==> src/rtl/caliptra_apb_arb_pkg.sv <==
// caliptra_apb_arb_pkg: shared widths and FSM encoding for the APB arbiter
package caliptra_apb_arb_pkg;
   localparam int APB_AW = 32;
   localparam int APB_DW = 32;
   localparam int APB_UW = 32;
   typedef enum logic [1:0] {IDLE, SETUP, ACCESS, RESP} arb_state_e;
endpackage

==> src/rtl/caliptra_apb_arbiter.sv <==
// caliptra_apb_arbiter: two-requester round-robin APB arbiter with access timeout
module caliptra_apb_arbiter
   import caliptra_apb_arb_pkg::*;
#(
   parameter int unsigned       TIMEOUT_CYCLES = 1024,
   parameter logic [APB_UW-1:0] PORT0_PAUSER   = 32'hFFFF_FFFF,
   parameter logic [APB_UW-1:0] PORT1_PAUSER   = 32'h0000_0001
) (
   input  logic              core_clk,
   input  logic              cptra_rst_b,
   input  logic              s0_psel,
   input  logic              s0_penable,
   input  logic              s0_pwrite,
   input  logic [APB_AW-1:0] s0_paddr,
   input  logic [APB_DW-1:0] s0_pwdata,
   output logic [APB_DW-1:0] s0_prdata,
   output logic              s0_pready,
   output logic              s0_pslverr,
   input  logic              s1_psel,
   input  logic              s1_penable,
   input  logic              s1_pwrite,
   input  logic [APB_AW-1:0] s1_paddr,
   input  logic [APB_DW-1:0] s1_pwdata,
   output logic [APB_DW-1:0] s1_prdata,
   output logic              s1_pready,
   output logic              s1_pslverr,
   output logic              m_psel,
   output logic              m_penable,
   output logic              m_pwrite,
   output logic [APB_AW-1:0] m_paddr,
   output logic [APB_DW-1:0] m_pwdata,
   output logic [APB_UW-1:0] m_pauser,
   input  logic [APB_DW-1:0] m_prdata,
   input  logic              m_pready,
   input  logic              m_pslverr,
   output logic              timeout_evt
);
   localparam int CW = $clog2(TIMEOUT_CYCLES) + 1;
   localparam logic [CW-1:0] CNT_MAX = CW'(TIMEOUT_CYCLES - 1);

   arb_state_e        state_q, state_d;
   logic              gnt_q, gnt_d, last_q, last_d, write_q, write_d;
   logic              err_q, err_d, tevt_q, tevt_d, psel_q, psel_d, pen_q, pen_d;
   logic [1:0]        rdy_q, rdy_d, pend;
   logic              pick;
   logic [APB_AW-1:0] addr_q, addr_d;
   logic [APB_DW-1:0] wdata_q, wdata_d, rdata_q, rdata_d;
   logic [APB_UW-1:0] user_q, user_d;
   logic [CW-1:0]     cnt_q, cnt_d;
   logic              unused_penable;

   assign unused_penable = s0_penable ^ s1_penable;

   // last_q only moves on contention, so a lone requester never steals the next turn
   always_comb begin
      pend    = {s1_psel, s0_psel};
      pick    = &pend ? ~last_q : pend[1];
      state_d = state_q;
      gnt_d   = gnt_q;
      last_d  = last_q;
      addr_d  = addr_q;
      wdata_d = wdata_q;
      write_d = write_q;
      user_d  = user_q;
      cnt_d   = cnt_q;
      rdata_d = rdata_q;
      err_d   = err_q;
      tevt_d  = 1'b0;
      case (state_q)
         IDLE: if (|pend) begin
            state_d = SETUP;
            gnt_d   = pick;
            last_d  = &pend ? pick : last_q;
            addr_d  = pick ? s1_paddr : s0_paddr;
            wdata_d = pick ? s1_pwdata : s0_pwdata;
            write_d = pick ? s1_pwrite : s0_pwrite;
            user_d  = pick ? PORT1_PAUSER : PORT0_PAUSER;
            cnt_d   = '0;
         end
         SETUP: state_d = ACCESS;
         ACCESS: if (m_pready) begin
            state_d = RESP;
            rdata_d = m_prdata;
            err_d   = m_pslverr;
         end else if (cnt_q == CNT_MAX) begin
            state_d = RESP;
            rdata_d = '0;
            err_d   = 1'b1;
            tevt_d  = 1'b1;
         end else begin
            cnt_d = cnt_q + CW'(1);
         end
         default: state_d = IDLE;
      endcase
      psel_d = (state_d == SETUP) || (state_d == ACCESS);
      pen_d  = state_d == ACCESS;
      rdy_d  = state_d == RESP ? (gnt_d ? 2'b10 : 2'b01) : 2'b00;
   end

   always_ff @(posedge core_clk) begin
      if (!cptra_rst_b) begin
         state_q <= IDLE;
         gnt_q   <= 1'b0;
         last_q  <= 1'b1;
         addr_q  <= '0;
         wdata_q <= '0;
         write_q <= 1'b0;
         user_q  <= '0;
         cnt_q   <= '0;
         rdata_q <= '0;
         err_q   <= 1'b0;
         tevt_q  <= 1'b0;
         psel_q  <= 1'b0;
         pen_q   <= 1'b0;
         rdy_q   <= 2'b00;
      end else begin
         state_q <= state_d;
         gnt_q   <= gnt_d;
         last_q  <= last_d;
         addr_q  <= addr_d;
         wdata_q <= wdata_d;
         write_q <= write_d;
         user_q  <= user_d;
         cnt_q   <= cnt_d;
         rdata_q <= rdata_d;
         err_q   <= err_d;
         tevt_q  <= tevt_d;
         psel_q  <= psel_d;
         pen_q   <= pen_d;
         rdy_q   <= rdy_d;
      end
   end

   assign m_psel      = psel_q;
   assign m_penable   = pen_q;
   assign m_pwrite    = write_q;
   assign m_paddr     = addr_q;
   assign m_pwdata    = wdata_q;
   assign m_pauser    = user_q;
   assign timeout_evt = tevt_q;
   assign s0_pready   = rdy_q[0];
   assign s0_pslverr  = rdy_q[0] & err_q;
   assign s0_prdata   = rdy_q[0] ? rdata_q : '0;
   assign s1_pready   = rdy_q[1];
   assign s1_pslverr  = rdy_q[1] & err_q;
   assign s1_prdata   = rdy_q[1] ? rdata_q : '0;
endmodule

==> config.mk <==
export PLATFORM = ihp-sg13g2
export DESIGN_NAME = caliptra_apb_arbiter
export DESIGN_NICKNAME = d
export VERILOG_FILES = /design/src/rtl/caliptra_apb_arb_pkg.sv /design/src/rtl/caliptra_apb_arbiter.sv
export SDC_FILE = /design/constraint.sdc
export NUM_CORES = 1
export LEC_CHECK = 0
export ABC_AREA = 1
export BUFFER_PORTS_ARGS = -buffer_cell sg13g2_buf_1
export CORE_AREA = 25 25 205 208
export CTS_CLUSTER_DIAMETER = 200
export CTS_CLUSTER_SIZE = 4
export DETAILED_ROUTE_END_ITERATION = 8
export DIE_AREA = 0 0 230 233
export HOLD_SLACK_MARGIN = 0.06
export REMOVE_ABC_BUFFERS = 1
export SLEW_MARGIN = 5
export SYNTH_ARGS = -nofsm -noshare
export SYNTH_HDL_FRONTEND = slang
export SYNTH_SLANG_ARGS = --single-unit
==> constraint.sdc <==
create_clock -name core_clk -period 3.25 [get_ports core_clk]
set_input_delay 0.8125 -clock core_clk [delete_from_list [all_inputs] [get_ports core_clk]]
set_output_delay 0.8125 -clock core_clk [all_outputs]
set_load 0.1 [all_outputs]
==> ihp-sg13g2_excerpts/config.mk <==
# From ihp-sg13g2/config.mk (excerpt)
# A value set with ?= is a default, which the design's own settings replace.
export DONT_USE_CELLS += \
sg13g2_lgcp_1 \
sg13g2_sighold \
sg13g2_slgcp_1 \
sg13g2_dfrbp_2
export IO_PLACER_V ?= Metal2
export IO_PLACER_H ?= Metal3
export CORE_MARGIN ?= 17.5
export PLACE_DENSITY ?= 0.65
export MIN_ROUTING_LAYER    ?= Metal2
export MAX_ROUTING_LAYER    ?= Metal5
==> ihp-sg13g2_excerpts/tech.lef <==
# From ihp-sg13g2/lef/sg13g2_tech.lef (excerpt)
LAYER Metal1
  TYPE ROUTING ;
  DIRECTION HORIZONTAL ;
  PITCH 0.42 ;
  WIDTH 0.16 ;
END Metal1
LAYER Metal2
  TYPE ROUTING ;
  DIRECTION VERTICAL ;
  PITCH 0.48 ;
  WIDTH 0.20 ;
END Metal2
LAYER Metal3
  TYPE ROUTING ;
  DIRECTION HORIZONTAL ;
  PITCH 0.42 ;
  WIDTH 0.20 ;
END Metal3
LAYER Metal4
  TYPE ROUTING ;
  DIRECTION VERTICAL ;
  PITCH 0.48 ;
  WIDTH 0.20 ;
END Metal4
LAYER Metal5
  TYPE ROUTING ;
  DIRECTION HORIZONTAL ;
  PITCH 0.42 ;
  WIDTH 0.20 ;
END Metal5
# From ihp-sg13g2/lef/sg13g2_stdcell.lef (excerpt)
SITE CoreSite
  CLASS CORE ;
  SIZE 0.48 BY 3.78 ;
END CoreSite
==> ihp-sg13g2_excerpts/setRC.tcl <==
# From ihp-sg13g2/setRC.tcl (excerpt)
# kohm/um and pF/um, for estimates until the routed wires are extracted.
set_layer_rc -layer Metal2 -resistance 2.53519E-03 -capacitance 1.69121E-04
set_layer_rc -layer Metal3 -resistance 1.54329E-03 -capacitance 1.82832E-04
set_layer_rc -layer Metal4 -resistance 6.31424E-04 -capacitance 1.66454E-04
set_layer_rc -layer Metal5 -resistance 6.84051E-04 -capacitance 8.57431E-05
set_wire_rc -signal -resistance 2.07259E-03 -capacitance 1.73072E-04
set_wire_rc -clock -resistance 2.48603E-03 -capacitance 1.44812E-04
==> ihp-sg13g2_excerpts/cells.lib <==
/* An excerpt, not the whole library; the values are those that the flow read. Cells: for some kinds
   of gate, the type with the most instances after synthesis of run 1. It also covers part of the
   worst setup path after layout of run 1. Delay tables are given for some arcs of that path, cut to
   the rows and columns near its slews and loads. Further tables are examples, with their first few
   index points only. Everything else is left out. */
/* ihp-sg13g2/lib/sg13g2_stdcell_typ_1p20V_25C.lib */
library (sg13g2_stdcell_typ_1p20V_25C) {
  delay_model : table_lookup;
  capacitive_load_unit (1,pf);
  leakage_power_unit : "1pW";
  time_unit : "1ns";
  voltage_unit : "1V";
  nom_temperature : 25;
  nom_voltage : 1.2;
  operating_conditions (sg13g2_stdcell_typ_1p20V_25C) {
    process : 1;
    temperature : 25;
    voltage : 1.2;
  }
  lu_table_template (TIMING_DELAY_7x7ds1) {
    variable_1 : input_net_transition;
    variable_2 : total_output_net_capacitance;
  }
  power_lut_template (passive_POWER_7x1ds1) {
    variable_1 : input_transition_time;
  }
  cell (sg13g2_a21oi_1) {
    area : 9.072;
    cell_leakage_power : 114.477;
    pin (Y) {
      direction : "output";
      function : "!((A1*A2)+B1)";
      max_capacitance : 0.3;
    }
    pin (A1) {
      direction : "input";
      capacitance : 0.00301392;
    }
    pin (A2) {
      direction : "input";
      capacitance : 0.00304949;
    }
    pin (B1) {
      direction : "input";
      capacitance : 0.00287829;
    }
  }
  cell (sg13g2_buf_1) {
    area : 7.2576;
    pin (X) {
      direction : "output";
      function : "A";
      max_capacitance : 0.3;
      timing () {
        related_pin : "A";
        timing_sense : positive_unate;
        timing_type : combinational;
        cell_rise (TIMING_DELAY_7x7ds1) {
          index_1 ("0.0186, 0.0966, 0.174, 0.3294");
          index_2 ("0.001, 0.0234, 0.039, 0.0648, 0.108");
          values ( \
            "0.0497009, 0.115315, 0.158891, 0.230819, 0.350969", \
            "0.0829743, 0.149228, 0.192875, 0.26469, 0.385024", \
            "0.103788, 0.170779, 0.214343, 0.286279, 0.406452", \
            "0.132908, 0.202704, 0.246186, 0.317797, 0.437829" \
          );
        }
      }
    }
    pin (A) {
      direction : "input";
      capacitance : 0.00226339;
    }
  }
  cell (sg13g2_dfrbpq_1) {
    area : 48.9888;
    cell_leakage_power : 510.516;
    pin (Q) {
      direction : "output";
      function : "IQ";
      max_capacitance : 0.3;
      timing () {
        related_pin : "CLK";
        timing_sense : non_unate;
        timing_type : rising_edge;
        cell_rise (TIMING_DELAY_7x7ds1) {
          index_1 ("0.0186, 0.0966, 0.174");
          index_2 ("0.001, 0.0234, 0.039");
          values ( \
            "0.156312, 0.221556, 0.264872", \
            "0.193883, 0.259702, 0.303134", \
            "0.219552, 0.28525, 0.328671" \
          );
        }
      }
    }
    pin (CLK) {
      direction : "input";
      capacitance : 0.00276968;
      internal_power () {
        rise_power (passive_POWER_7x1ds1) {
          index_1 ("0.0186, 0.0966");
          values ( \
            "0.0110468, 0.0106605" \
          );
        }
      }
    }
    pin (D) {
      direction : "input";
      capacitance : 0.00141962;
    }
    pin (RESET_B) {
      direction : "input";
      capacitance : 0.00508666;
    }
    ff (IQ,IQN) {
      clear : "RESET_B'";
      clocked_on : "CLK";
      next_state : "D";
    }
  }
  cell (sg13g2_inv_1) {
    area : 5.4432;
    pin (Y) {
      direction : "output";
      function : "!(A)";
      max_capacitance : 0.3;
      timing () {
        related_pin : "A";
        timing_sense : negative_unate;
        timing_type : combinational;
        cell_rise (TIMING_DELAY_7x7ds1) {
          index_1 ("0.0186, 0.0966");
          index_2 ("0.001, 0.0234, 0.039");
          values ( \
            "0.0205647, 0.0848969, 0.128137", \
            "0.0398334, 0.127379, 0.172342" \
          );
        }
      }
    }
    pin (A) {
      direction : "input";
      capacitance : 0.00286745;
    }
  }
  cell (sg13g2_nand2_1) {
    area : 7.2576;
    cell_leakage_power : 81.2456;
    pin (Y) {
      direction : "output";
      function : "!(A*B)";
      max_capacitance : 0.3;
      timing () {
        related_pin : "B";
        timing_sense : negative_unate;
        timing_type : combinational;
        cell_fall (TIMING_DELAY_7x7ds1) {
          index_1 ("0.0966, 0.174");
          index_2 ("0.001, 0.0234, 0.039");
          values ( \
            "0.0596944, 0.16506, 0.229528", \
            "0.0739712, 0.196359, 0.264002" \
          );
        }
      }
    }
    pin (A) {
      direction : "input";
      capacitance : 0.00288593;
    }
    pin (B) {
      direction : "input";
      capacitance : 0.00297812;
    }
  }
}
### Yosys cells after proc, flatten, opt, wreduce, memory -nomap -nowiden

Index checks and enable logic that the tools add are counted.

| word-level totals | value |
|---|---|
| register bits | 150 |
| output and inout bits | 168 |

| operators by class | value |
|---|---|
| bitwise operators | 5 |
| equality and inequality tests | 9 |
| reduce and logical (&&, ||, !) cells | 12 |
| muxes and demuxes | 23 |
| add/subtract/negate cells | 1 |

Operators with widths:

| kind | count |
|---|---|
| 32-bit two-way mux | 7 |
| 11-bit two-way mux | 3 |
| 11-bit case mux with 2 select lines | 1 |
| 11-bit by 1-bit adder with 11-bit output, second input constant | 1 |
| 11-bit by 10-bit == test with 1-bit output, second input constant | 1 |
| 2-bit two-way mux | 4 |
| 2-bit AND reduction | 4 |
| 4-bit AND reduction | 2 |
| 1-bit two-way mux | 7 |
| 2-bit == test, second input constant | 3 |
| 2-bit != test, second input constant | 3 |
| 2-bit case mux with 3 select lines | 1 |
| 2-bit by 1-bit == test with 1-bit output, second input constant | 2 |
| 2-bit nonzero test | 2 |
| 1-bit NOT | 3 |
| 3-bit OR reduction | 1 |
| 1-bit AND | 2 |
| 2-bit logical NOT | 1 |
| 2-bit OR reduction | 1 |
| 1-bit logical OR | 1 |

### Longest topological paths before layout

Gate-level depths: netlist of run 1.

| logic depth | value |
|---|---|
| depth after elaboration | 6 |
| mapped depth | 11 |

### Least setup slack after synthesis of run 1

No wires, ideal clock.

| path | value |
|---|---|
| kind | register -> output |
| start | reg rdy_q[0] |
| end | out s0_prdata[10] |
| path buffers | 2 |
| data arrival time | 1.175 ns |
| stages on the path, launching flop included | 5 |
| data required time | 2.438 ns |
| path slack | 1.263 ns |
| cells stage by stage | dfrbpq_1 buf_1 buf_1 nand2_1 inv_1 |

| between the ends | value |
|---|---|
| longest elaborated chain between the ends | 1 |

RTL lines:

| element | RTL line | RTL |
|---|---|---|
| start, declared | caliptra_apb_arbiter.sv:44 | `logic [1:0] rdy_q, rdy_d, pend;` |
| start signal, assigned | caliptra_apb_arbiter.sv:130 | `rdy_q <= rdy_d;` |
| 32-bit two-way mux | caliptra_apb_arbiter.sv:143 | `assign s0_prdata = rdy_q[0] ? rdata_q : '0;` |
| end, declared | caliptra_apb_arbiter.sv:16 | `output logic [APB_DW-1:0] s0_prdata,` |

Every way passes these cells.

### Final worst setup path of run 1

| path | value |
|---|---|
| start | reg rdy_q[0] |
| end | out s0_prdata[5] |

Same word-level chain as after synthesis.

### Use of the excerpt's cells after synthesis of run 1

Cells by type:

| cell | count | area (um2) |
|---|---|---|
| nand2_1 | 162 | 1,175.7 |
| a21oi_1 | 138 | 1,251.9 |
| dfrbpq_1 | 120 | 5,878.7 |
| inv_1 | 87 | 473.6 |
| buf_1 | 81 | 587.9 |
| types not in the excerpt (16) | 187 | 1,733.4 |
| all cells | 775 | 11,101.1 |

### Slew, load and delay along the final worst setup path of run 1

Extracted parasitics: loads include the wires, and delays are computed at the effective capacitance, not at the whole load.

| start of the path | value |
|---|---|
| kind | register -> output |
| launch clock arrival | 0.3650 ns |

Arc by arc:

| cell | pins | edges | wire delay to the input (ns) | input slew (ns) | load capacitance (pF) | arc delay (ns) | output arrival (ns) |
|---|---|---|---|---|---|---|---|
| dfrbpq_1 | CLK->Q | rise->rise | 0.0000 | 0.0220 | 0.0217 | 0.2180 | 0.5829 |
| buf_1 | A->X | rise->rise | 0.0004 | 0.0951 | 0.0348 | 0.1802 | 0.7635 |
| buf_1 | A->X | rise->rise | 0.0007 | 0.1476 | 0.0288 | 0.1782 | 0.9424 |
| buf_1 | A->X | rise->rise | 0.0004 | 0.1235 | 0.0336 | 0.1849 | 1.1277 |
| nand2_1 | B->Y | rise->fall | 0.0003 | 0.1427 | 0.0043 | 0.0852 | 1.2132 |
| inv_1 | A->Y | fall->rise | 0.0000 | 0.0495 | 0.0030 | 0.0346 | 1.2478 |
| buf_1 | A->X | rise->rise | 0.0000 | 0.0261 | 0.1074 | 0.3509 | 1.5987 |

| end of the path | value |
|---|---|
| data arrival time | 1.6009 ns |
| data required time | 2.4375 ns |
| path slack | 0.8366 ns |

==> impl_metrics.csv, run 1 <==
group,metric,value,unit
outcome,status,"finished with violations",
outcome,violations,"max-fanout violations",
finish,layout_common_cells,"414 x buf_1, 162 x nand2_1, 138 x a21oi_1",
finish,fin_cells,1278,
yosys,synth-seq-area-share,53.0,%
floorplan,ioPinCount,338,
power_and_ir_drop,power.leakage,1110,nW
yosys,syn_area,0.0111,mm2
clock_tree,ctsResizeCount,0,
floorplan,die_h,233,um
floorplan,fp.dieArea,0.0536,mm2
routing,via_per_inst,4.98,
finish,n_antenna_cell,0,
yosys,yosysUniqueCellTypes,21,
setup_path,cp.required,2.44,ns
clock_tree,ctsHoldBuffers,0,
routing,drc,0,
floorplan,die_w,230,um
yosys,synth_ff_type,"dfrbpq_1",
sta,finalCriticalPeriod,2.41,ns
sta,rsz0062_at_grt,"no",
finish,layout-drive-gt1-share,4.23,%
routing,drt_iter0_markers,355,
yosys,yosys_warnings,1,
finish,areaGrowthSynthToFinish,42.7,%
clock_tree,clk_latency,0.37,ns
sta,setup_tns,0,ns
finish,layout.nets,1442,
routing,totalWireLength,33.1,mm
clock_tree,htreeDepth,5,
sta,whs,0.286,ns
sta,fin_crit_sh,74.3,%
global_route,grt.total_usage,8.23,%
clock_tree,cts-root-buf,"buf_8",
min_path,hold_class,"reg -> reg",
run,maxCapViolCount,0,
global_route,grt-ovfl-total,0,
yosys,yosysTopAreaCell,"dfrbpq_1",
floorplan,taps,0,
clock_tree,cts_setup_buffers,0,
place,dp_hpwl,27.7,mm
sta,fmax,414,MHz
floorplan,core_region_area,0.0326,mm2
routing,firstDrtPassIters,4,
global_route,grt_antenna_before_repair,0,
setup_path,start_kind,"flop",
global_route,grt_pass1_vias,6895,
sta,setup_viol,0,
setup_path,arrival,1.60,ns
setup_path,path_class,"reg -> out",
yosys,synth_area_per_cell,14.3,um2
clock_tree,clockBufferDepth,3,
global_route,grt_pass1_wl,49.5,mm
floorplan,fp-row-count,48,
sta,maxSlewHeadroom,80.2,%
sta,fin_skew,0.00842,ns
place,gp_congestion,0.616,
routing,drtAntennaViolNets,0,
global_route,grt_max_degree,17,
setup_path,cp_max_fo,8,
clock_tree,cts_inserted_buffers,49,
place,dp_cells,1221,
clock_tree,clock_sinks,120,
power_and_ir_drop,ir_drop,5.42,mV
power_and_ir_drop,power.density,342,mW/mm2
routing,wire_per_inst,25.9,um
sta,slew_violations,0,
clock_tree,cts_tree,"built",
routing,vias,6369,
sta,hold_viol,0,
place,port-buffer-count,335,
yosys,synth_top_cells_by_area,"dfrbpq_1 53%, a21oi_1 11%, nand2_1 11%",
sta,worst_slew_pin_slew,0.496,ns
yosys,synth_top_area_share,53.0,%
yosys,synth-seq-cells,120,
floorplan,start_util,34.1,%
finish,layout_commonest_cell,"buf_1",
sta,drv_fanout,1,
clock_tree,clkTransAtPathRegs,0.02,ns
yosys,synthCells,775,
setup_path,end_kind,"output port",
## layer usage
| layer | up-vias | GRT usage [%] | routed length (um) |
|---|---|---|---|
| Metal1 | 3469 | - | - |
| Metal2 | 2812 | 19.3 | 16500 |
| Metal3 | 88 | 14.1 | 16100 |
| Metal4 | 0 | 0.0162 | 440 |
| Metal5 | - | 0 | 0 |
## through the flow
stage / util (%) / worst slack, ns / area [um2] / total power, mW
finish: 48.6 / 0.837 / 15800 / 5.41
global route: 48.6 / 0.681 / 15800 / 5.60
CTS: 48.6 / 0.815 / 15800 / 5.44
detailed placement: 43.9 / 0.851 / 14300 / 3.39
global placement: 43.9 / 0.851 / 14300 / 3.38
floorplan: - / -6.45 / 11300 / 3.13
## registers in the layout, indices dropped and copies added, names as in the netlist
register	flops
m_paddr	32
m_pwdata	32
rdata_q	32
cnt_q	11
m_pauser	2
rdy_q	2
state_q	2
err_q	1
gnt_q	1
last_q	1
m_penable	1
m_psel	1
m_pwrite	1
timeout_evt	1
## worst paths after layout
kind / from / endpoint / slack (ns) / depth (start not counted)
worst max register to register: cnt_q[0] / rdata_q[29] / 1.20 / 11
worst min register to register: cnt_q[3] / cnt_q[3] / 0.29 / 2
worst min-delay path: cnt_q[3] / cnt_q[3] / 0.29 / 2
worst max-delay path: rdy_q[0] / s0_prdata[5] / 0.84 / 6
## kinds of logic (layout without fill, tap and decap cells)
group / after synthesis / after routing / synth area share, %
AO/OA/AOI/OAI: 241 / 241 / 20.2
flip-flops: 120 / 120 / 53.0
buffers and inverters: 174 / 558 / 10.3
other: 1 / 120 / 0.0654
AND/OR/NAND/NOR: 239 / 239 / 16.4
## critical path, stage by stage, from the launching register on
cell      delay (ns)
dfrbpq_1        0.22
buf_1           0.18
buf_1           0.18
buf_1           0.18
nand2_1         0.09
inv_1           0.03
buf_1           0.35
## area by class of cell
class | instances | area [um2]
Clock buffer | 49 | 1500
Clock inverter | 8 | 43.5
Fill cell | 2031 | 16700
Inverter | 87 | 474
Multi-Input combinational cell | 480 | 4070
Sequential cell | 120 | 5880
Tie cell | 120 | 871
Timing Repair Buffer | 414 | 3000
## where the power goes
part	internal (mW)	total, mW	switching, mW
Clock	1.46	2.04	0.575
Sequential	2.20	2.26	0.0548
Combinational	0.180	1.12	0.937
Total	3.84	5.41	1.57
## Yosys cell counts, drive strengths merged (2+ instances only)
cell type,count
o21ai,70
inv,87
dfrbpq,120
a22oi,32
nor2,46
a21oi,138
nor3,6
buf,87
nand4,2
nand3,13
nand2,164
nor2b,3
nand2b,3
Note: power is estimated with default switching activity, not from simulation.
==> run 2: changes to the inputs <==
==> constraint.sdc (replaced) <==
create_clock -name core_clk -period 2.4 [get_ports core_clk]
set_input_delay 0.6 -clock core_clk [delete_from_list [all_inputs] [get_ports core_clk]]
set_output_delay 0.6 -clock core_clk [all_outputs]
set_load 0.1 [all_outputs]
==> run 2 against run 1 <==
Effect of this change: the flow still finishes with violations (max-fanout violations); non-clock buffer count rose by 1; worst hold slack got worse by 0.00057 ns; sequential power rose by 35%; first-iteration DRC count fell by 1.1%; clock skew rose by 0.0054 ns; total power rose by 35%; sequential share of layout area fell by 0.12 points; register-to-register slack got worse by 0.65 ns; setup slack got worse by 0.52 ns; final cell count barely moved; via count barely moved; combinational power rose by 36%; largest power group unchanged.
==> impl_metrics.csv, run 2 (same netlist as run 1, synthesis figures left out) <==
group,metric,value,unit
setup_path,end_kind,"output port",
setup_path,cp.required,1.80,ns
finish,fin_cells,1279,
floorplan,ioPinCount,338,
run,maxCapViolCount,0,
routing,totalWireLength,33.1,mm
clock_tree,htreeDepth,5,
power_and_ir_drop,combPwrFrac,20.8,%
global_route,grt_max_degree,17,
setup_path,startpoint,"rdy_q[1]",
global_route,grt_pass1_wl,49.2,mm
setup_path,cp_top_family,"buffers and inverters",
sta,fin_skew,0.0139,ns
place,dpl_cell_area,0.0143,mm2
setup_path,path_class,"reg -> out",
clock_tree,ctsResizeCount,0,
global_route,grt_antenna_before_repair,0,
routing,drc,0,
routing,drtAntennaViolNets,0,
sta,fmax,480,MHz
global_route,grt-ovfl-total,0,
routing,via_per_inst,4.98,
floorplan,start_util,34.1,%
sta,slew_violations,0,
sta,rsz0062_at_grt,"no",
clock_tree,cts_setup_buffers,0,
finish,n_antenna_cell,0,
clock_tree,clk_latency,0.37,ns
setup_path,r2r_start,"cnt_q[1]",
place,port-buffer-count,335,
global_route,grt_pass1_vias,6839,
sta,worst_slew_pin_slew,0.484,ns
finish,layout_commonest_cell,"buf_1",
sta,hold_viol,0,
finish,layout-drive-gt1-share,4.61,%
clock_tree,cts_inserted_buffers,49,
sta,fin_crit_sh,86.8,%
place,dp_cells,1222,
power_and_ir_drop,power.density,461,mW/mm2
finish,areaGrowthSynthToFinish,43.2,%
finish,nFillCells,2018,
setup_path,cpPeakStageDelay,0.35,ns
setup_path,start_kind,"flop",
clock_tree,clockBufferDepth,3,
finish,layout.nets,1443,
setup_path,cp_max_fo,8,
power_and_ir_drop,seq_power_share,41.6,%
setup_path,cpMostUsedCell,"buf_1",
setup_path,cp_slowest_cell,"buf_1",
clock_tree,clkTransAtPathRegs,0.02,ns
power_and_ir_drop,intPower,5.21,mW
sta,setup_ws,0.316,ns
floorplan,die_h,233,um
routing,firstDrtPassIters,4,
place,dp_hpwl,27.8,mm
routing,drt_iter0_markers,351,
setup_path,arrival,1.48,ns
power_and_ir_drop,finalPower,7.33,mW
power_and_ir_drop,p_sw_share,28.9,%
sta,maxSlewHeadroom,80.7,%
power_and_ir_drop,ir_drop,11.9,mV
floorplan,fp.dieArea,0.0536,mm2
setup_path,crit_chain,"buf_1 > buf_1 > nand2_1 > inv_1 > buf_1",
finish,layout_common_cells,"410 x buf_1, 162 x nand2_1, 138 x a21oi_1",
floorplan,taps,0,
clock_tree,cts_tree,"built",
floorplan,core_region_area,0.0326,mm2
global_route,grt.total_usage,8.21,%
sta,drv_fanout,1,
routing,wire_per_inst,25.9,um
min_path,hold_class,"reg -> reg",
place,gp_congestion,0.621,
min_path,hp-start,"cnt_q[3]",
floorplan,die_w,230,um
setup_path,path_buf_inv,4,
sta,finalCriticalPeriod,2.08,ns
place,dp_slack,0.339,ns
finish,fin_util,48.8,%
power_and_ir_drop,power.leakage,1110,nW
clock_tree,cts-root-buf,"buf_8",
finish,fin_area,0.0159,mm2
clock_tree,ctsHoldBuffers,0,
outcome,violations,"max-fanout violations",
power_and_ir_drop,p_sw,2.12,mW
clock_tree,clock_sinks,120,
sta,setup_viol,0,
outcome,status,"finished with violations",
power_and_ir_drop,power_frac_clock,37.6,%
floorplan,fp-row-count,48,
routing,vias,6373,
## run 2: worst min-delay path, stage by stage (launching register included)
cell and delay, ns:
dfrbpq_1 0.17, nand2_1 0.04, nand2_1 0.04
## run 2: layer usage
layer	GRT usage (%)	vias up	wire, um	share of wire, %
Metal2	19.0	2812	16400	49
Metal5	0	-	0	0
Metal1	-	3481	-	-
Metal3	14.3	80	16300	49
Metal4	0	0	437	1.3
## run 2: power by group through the flow
stage          Clock (mW)  Combinational (mW)  Sequential [mW]
6_report             2.76                1.52             3.05
5_1_grt              2.93                1.61             3.07
4_1_cts              2.80                1.52             3.06
3_5_place_dp            0                1.52             3.07
3_3_place_gp            0                1.52             3.07
2_1_floorplan           0               0.326             3.85
## run 2: stage by stage
step                setup TNS (ns)  hold slack [ns]
finish                           0            0.285
detailed placement               0            0.282
global route                     0            0.310
floorplan                  -338.60            0.266
global placement                 0            0.279
CTS                              0            0.290
## run 2: path summary, 6_finish.rpt
check | endpoint | slack [ns] | depth (start not counted)
worst max-delay path | s1_prdata[17] | 0.32 | 5
worst min-delay path | cnt_q[3] | 0.29 | 2
worst max register to register | rdata_q[31] | 0.55 | 10
worst min register to register | cnt_q[3] | 0.29 | 2
## run 2: area by class of cell
| cell class | instances | area [um2] | area share, % |
|---|---|---|---|
| clock buffers | 49 | 1500 | 9.46 |
| clock inverters | 8 | 43.5 | 0.274 |
| inverters | 87 | 474 | 2.98 |
| multi-input cells | 480 | 4070 | 25.6 |
| flip-flops and latches | 120 | 5880 | 37.0 |
| tie cells | 120 | 871 | 5.48 |
| repair buffers | 415 | 3060 | 19.2 |
==> run 3: changes to the inputs <==
--- a/config.mk
+++ b/config.mk
@@ -13,7 +13,7 @@
 export DETAILED_ROUTE_END_ITERATION = 8
 export DIE_AREA = 0 0 230 233
 export HOLD_SLACK_MARGIN = 0.06
-export REMOVE_ABC_BUFFERS = 1
+export PLACE_DENSITY = 0.65
 export SLEW_MARGIN = 5
 export SYNTH_ARGS = -nofsm -noshare
 export SYNTH_HDL_FRONTEND = slang
==> run 3 against run 2 <==
Effect of this change: the flow still finishes with violations (max-fanout violations); non-clock buffer count grew 5; die area stayed put; combinational power about the same; core utilization about the same; highest routed layer unchanged.
==> impl_metrics.csv, run 3 (same netlist as run 1, synthesis figures left out) <==
group,metric,value,unit
clock_tree,ctsResizeCount,0,
sta,setup_tns,0,ns
global_route,grt-ovfl-total,0,
place,dpl_cell_area,0.0143,mm2
sta,worst_slew_pin_slew,0.472,ns
routing,drtAntennaViolNets,0,
setup_path,path_class,"reg -> out",
global_route,grt_max_degree,17,
setup_path,cp_max_fo,8,
floorplan,start_util,34.1,%
setup_path,cp_slowest_cell,"buf_1",
routing,firstDrtPassIters,4,
clock_tree,cts_tree,"built",
floorplan,fp.dieArea,0.0536,mm2
place,gp_congestion,0.607,
routing,drc,0,
run,maxCapViolCount,0,
outcome,violations,"max-fanout violations",
clock_tree,clockBufferDepth,3,
power_and_ir_drop,power.leakage,1110,nW
routing,dr_wl_metal3,16.0,mm
floorplan,fp-row-count,48,
floorplan,die_w,230,um
sta,hold_viol,0,
setup_path,arrival,1.52,ns
sta,maxSlewHeadroom,81.2,%
global_route,grt_pass1_vias,6750,
clock_tree,clkTransAtPathRegs,0.02,ns
routing,wire_per_inst,25.6,um
sta,fin_crit_sh,88.5,%
routing,metal2Wirelength,16.3,mm
finish,layout.nets,1448,
finish,areaGrowthSynthToFinish,43.1,%
finish,n_antenna_cell,0,
sta,finalCriticalPeriod,2.12,ns
finish,layout_commonest_cell,"buf_1",
finish,fin_area,0.0159,mm2
finish,layout-drive-gt1-share,4.44,%
clock_tree,clock_sinks,120,
routing,via_per_inst,4.96,
clock_tree,cts_setup_buffers,0,
place,port-buffer-count,335,
finish,layout_common_cells,"417 x buf_1, 162 x nand2_1, 138 x a21oi_1",
clock_tree,htreeDepth,5,
power_and_ir_drop,ir_drop,8.51,mV
setup_path,cpMostUsedCell,"buf_1",
sta,slew_violations,0,
outcome,status,"finished with violations",
routing,totalWireLength,32.9,mm
routing,drt_iter0_markers,251,
global_route,grt.total_usage,8.07,%
global_route,grt_pass1_wl,48.5,mm
floorplan,taps,0,
finish,nFillCells,2005,
routing,vias,6370,
setup_path,crit_chain,"buf_1 > buf_1 > nand2_1 > inv_1 > buf_1",
sta,fmax,471,MHz
global_route,grt_antenna_before_repair,0,
floorplan,ioPinCount,338,
min_path,hold_class,"reg -> reg",
finish,regArea,0.00588,mm2
routing,dr_wl_metal4,627,um
setup_path,end_kind,"output port",
sta,setup_viol,0,
setup_path,start_kind,"flop",
setup_path,cpPeakStageDelay,0.35,ns
sta,fin_skew,0.00553,ns
sta,drv_fanout,1,
clock_tree,cts-root-buf,"buf_8",
setup_path,cp.required,1.80,ns
clock_tree,clk_latency,0.36,ns
sta,rsz0062_at_grt,"no",
finish,multi_input_area,0.00407,mm2
floorplan,die_h,233,um
place,dp_hpwl,27.5,mm
clock_tree,cts_inserted_buffers,49,
power_and_ir_drop,finalPower,7.32,mW
clock_tree,ctsHoldBuffers,0,
sta,whs,0.287,ns
floorplan,core_region_area,0.0326,mm2
power_and_ir_drop,power.density,461,mW/mm2
[run 3: cell count changes in the layout (fill, tap and decap cells not counted), sizes merged]
cell | before | now
buf | 464 | 469
[run 3: final timing paths]
kind	startpoint	to	slack, ns	cells past startpoint
max reg2reg	cnt_q[1]	rdata_q[8]	0.58	11
min reg2reg	cnt_q[3]	cnt_q[3]	0.29	2
max	rdy_q[0]	s0_prdata[6]	0.28	5
min	cnt_q[3]	cnt_q[3]	0.29	2
[run 3: worst max-delay path: cells and delay by family, from the launching register on]
kind                   cells  cell delay (ns)
buffers and inverters      4             0.79
DFF                        1             0.29
and+or+nand+nor            1             0.09
[run 3: layer usage]
metal	track usage (%)	part of all wire, %	vias to the layer above
Metal5	0	0	-
Metal4	0.251	1.9	0
Metal3	13.9	49	57
Metal2	18.5	50	2825
Metal1	-	-	3488
[run 3: report_power, final]
| group | internal (mW) | switching [mW] | total, mW |
|---|---|---|---|
| sequential | 2.98 | 0.0728 | 3.05 |
| combinational | 0.247 | 1.27 | 1.52 |
| clock | 1.98 | 0.770 | 2.75 |
| total | 5.21 | 2.11 | 7.32 |
[run 3: cell type report]
type                       instances  share of cell area (%)
sequential                       120                    37.0
multi-input combinational        480                    25.6
timing repair buffer             420                    19.2
clock buffer                      49                    9.46
tie                              120                    5.48
inverter                          87                    2.98
clock inverter                     8                   0.274
[run 3: metrics by stage]
step	setup WS [ns]	std cells	utilization (%)
after floorplan	0.625	894	-
after global placement	0.449	1227	44.0
after detailed placement	0.435	1227	44.0
after CTS	0.229	1284	48.8
after global routing	0.105	1284	48.8
final	0.276	1284	48.8
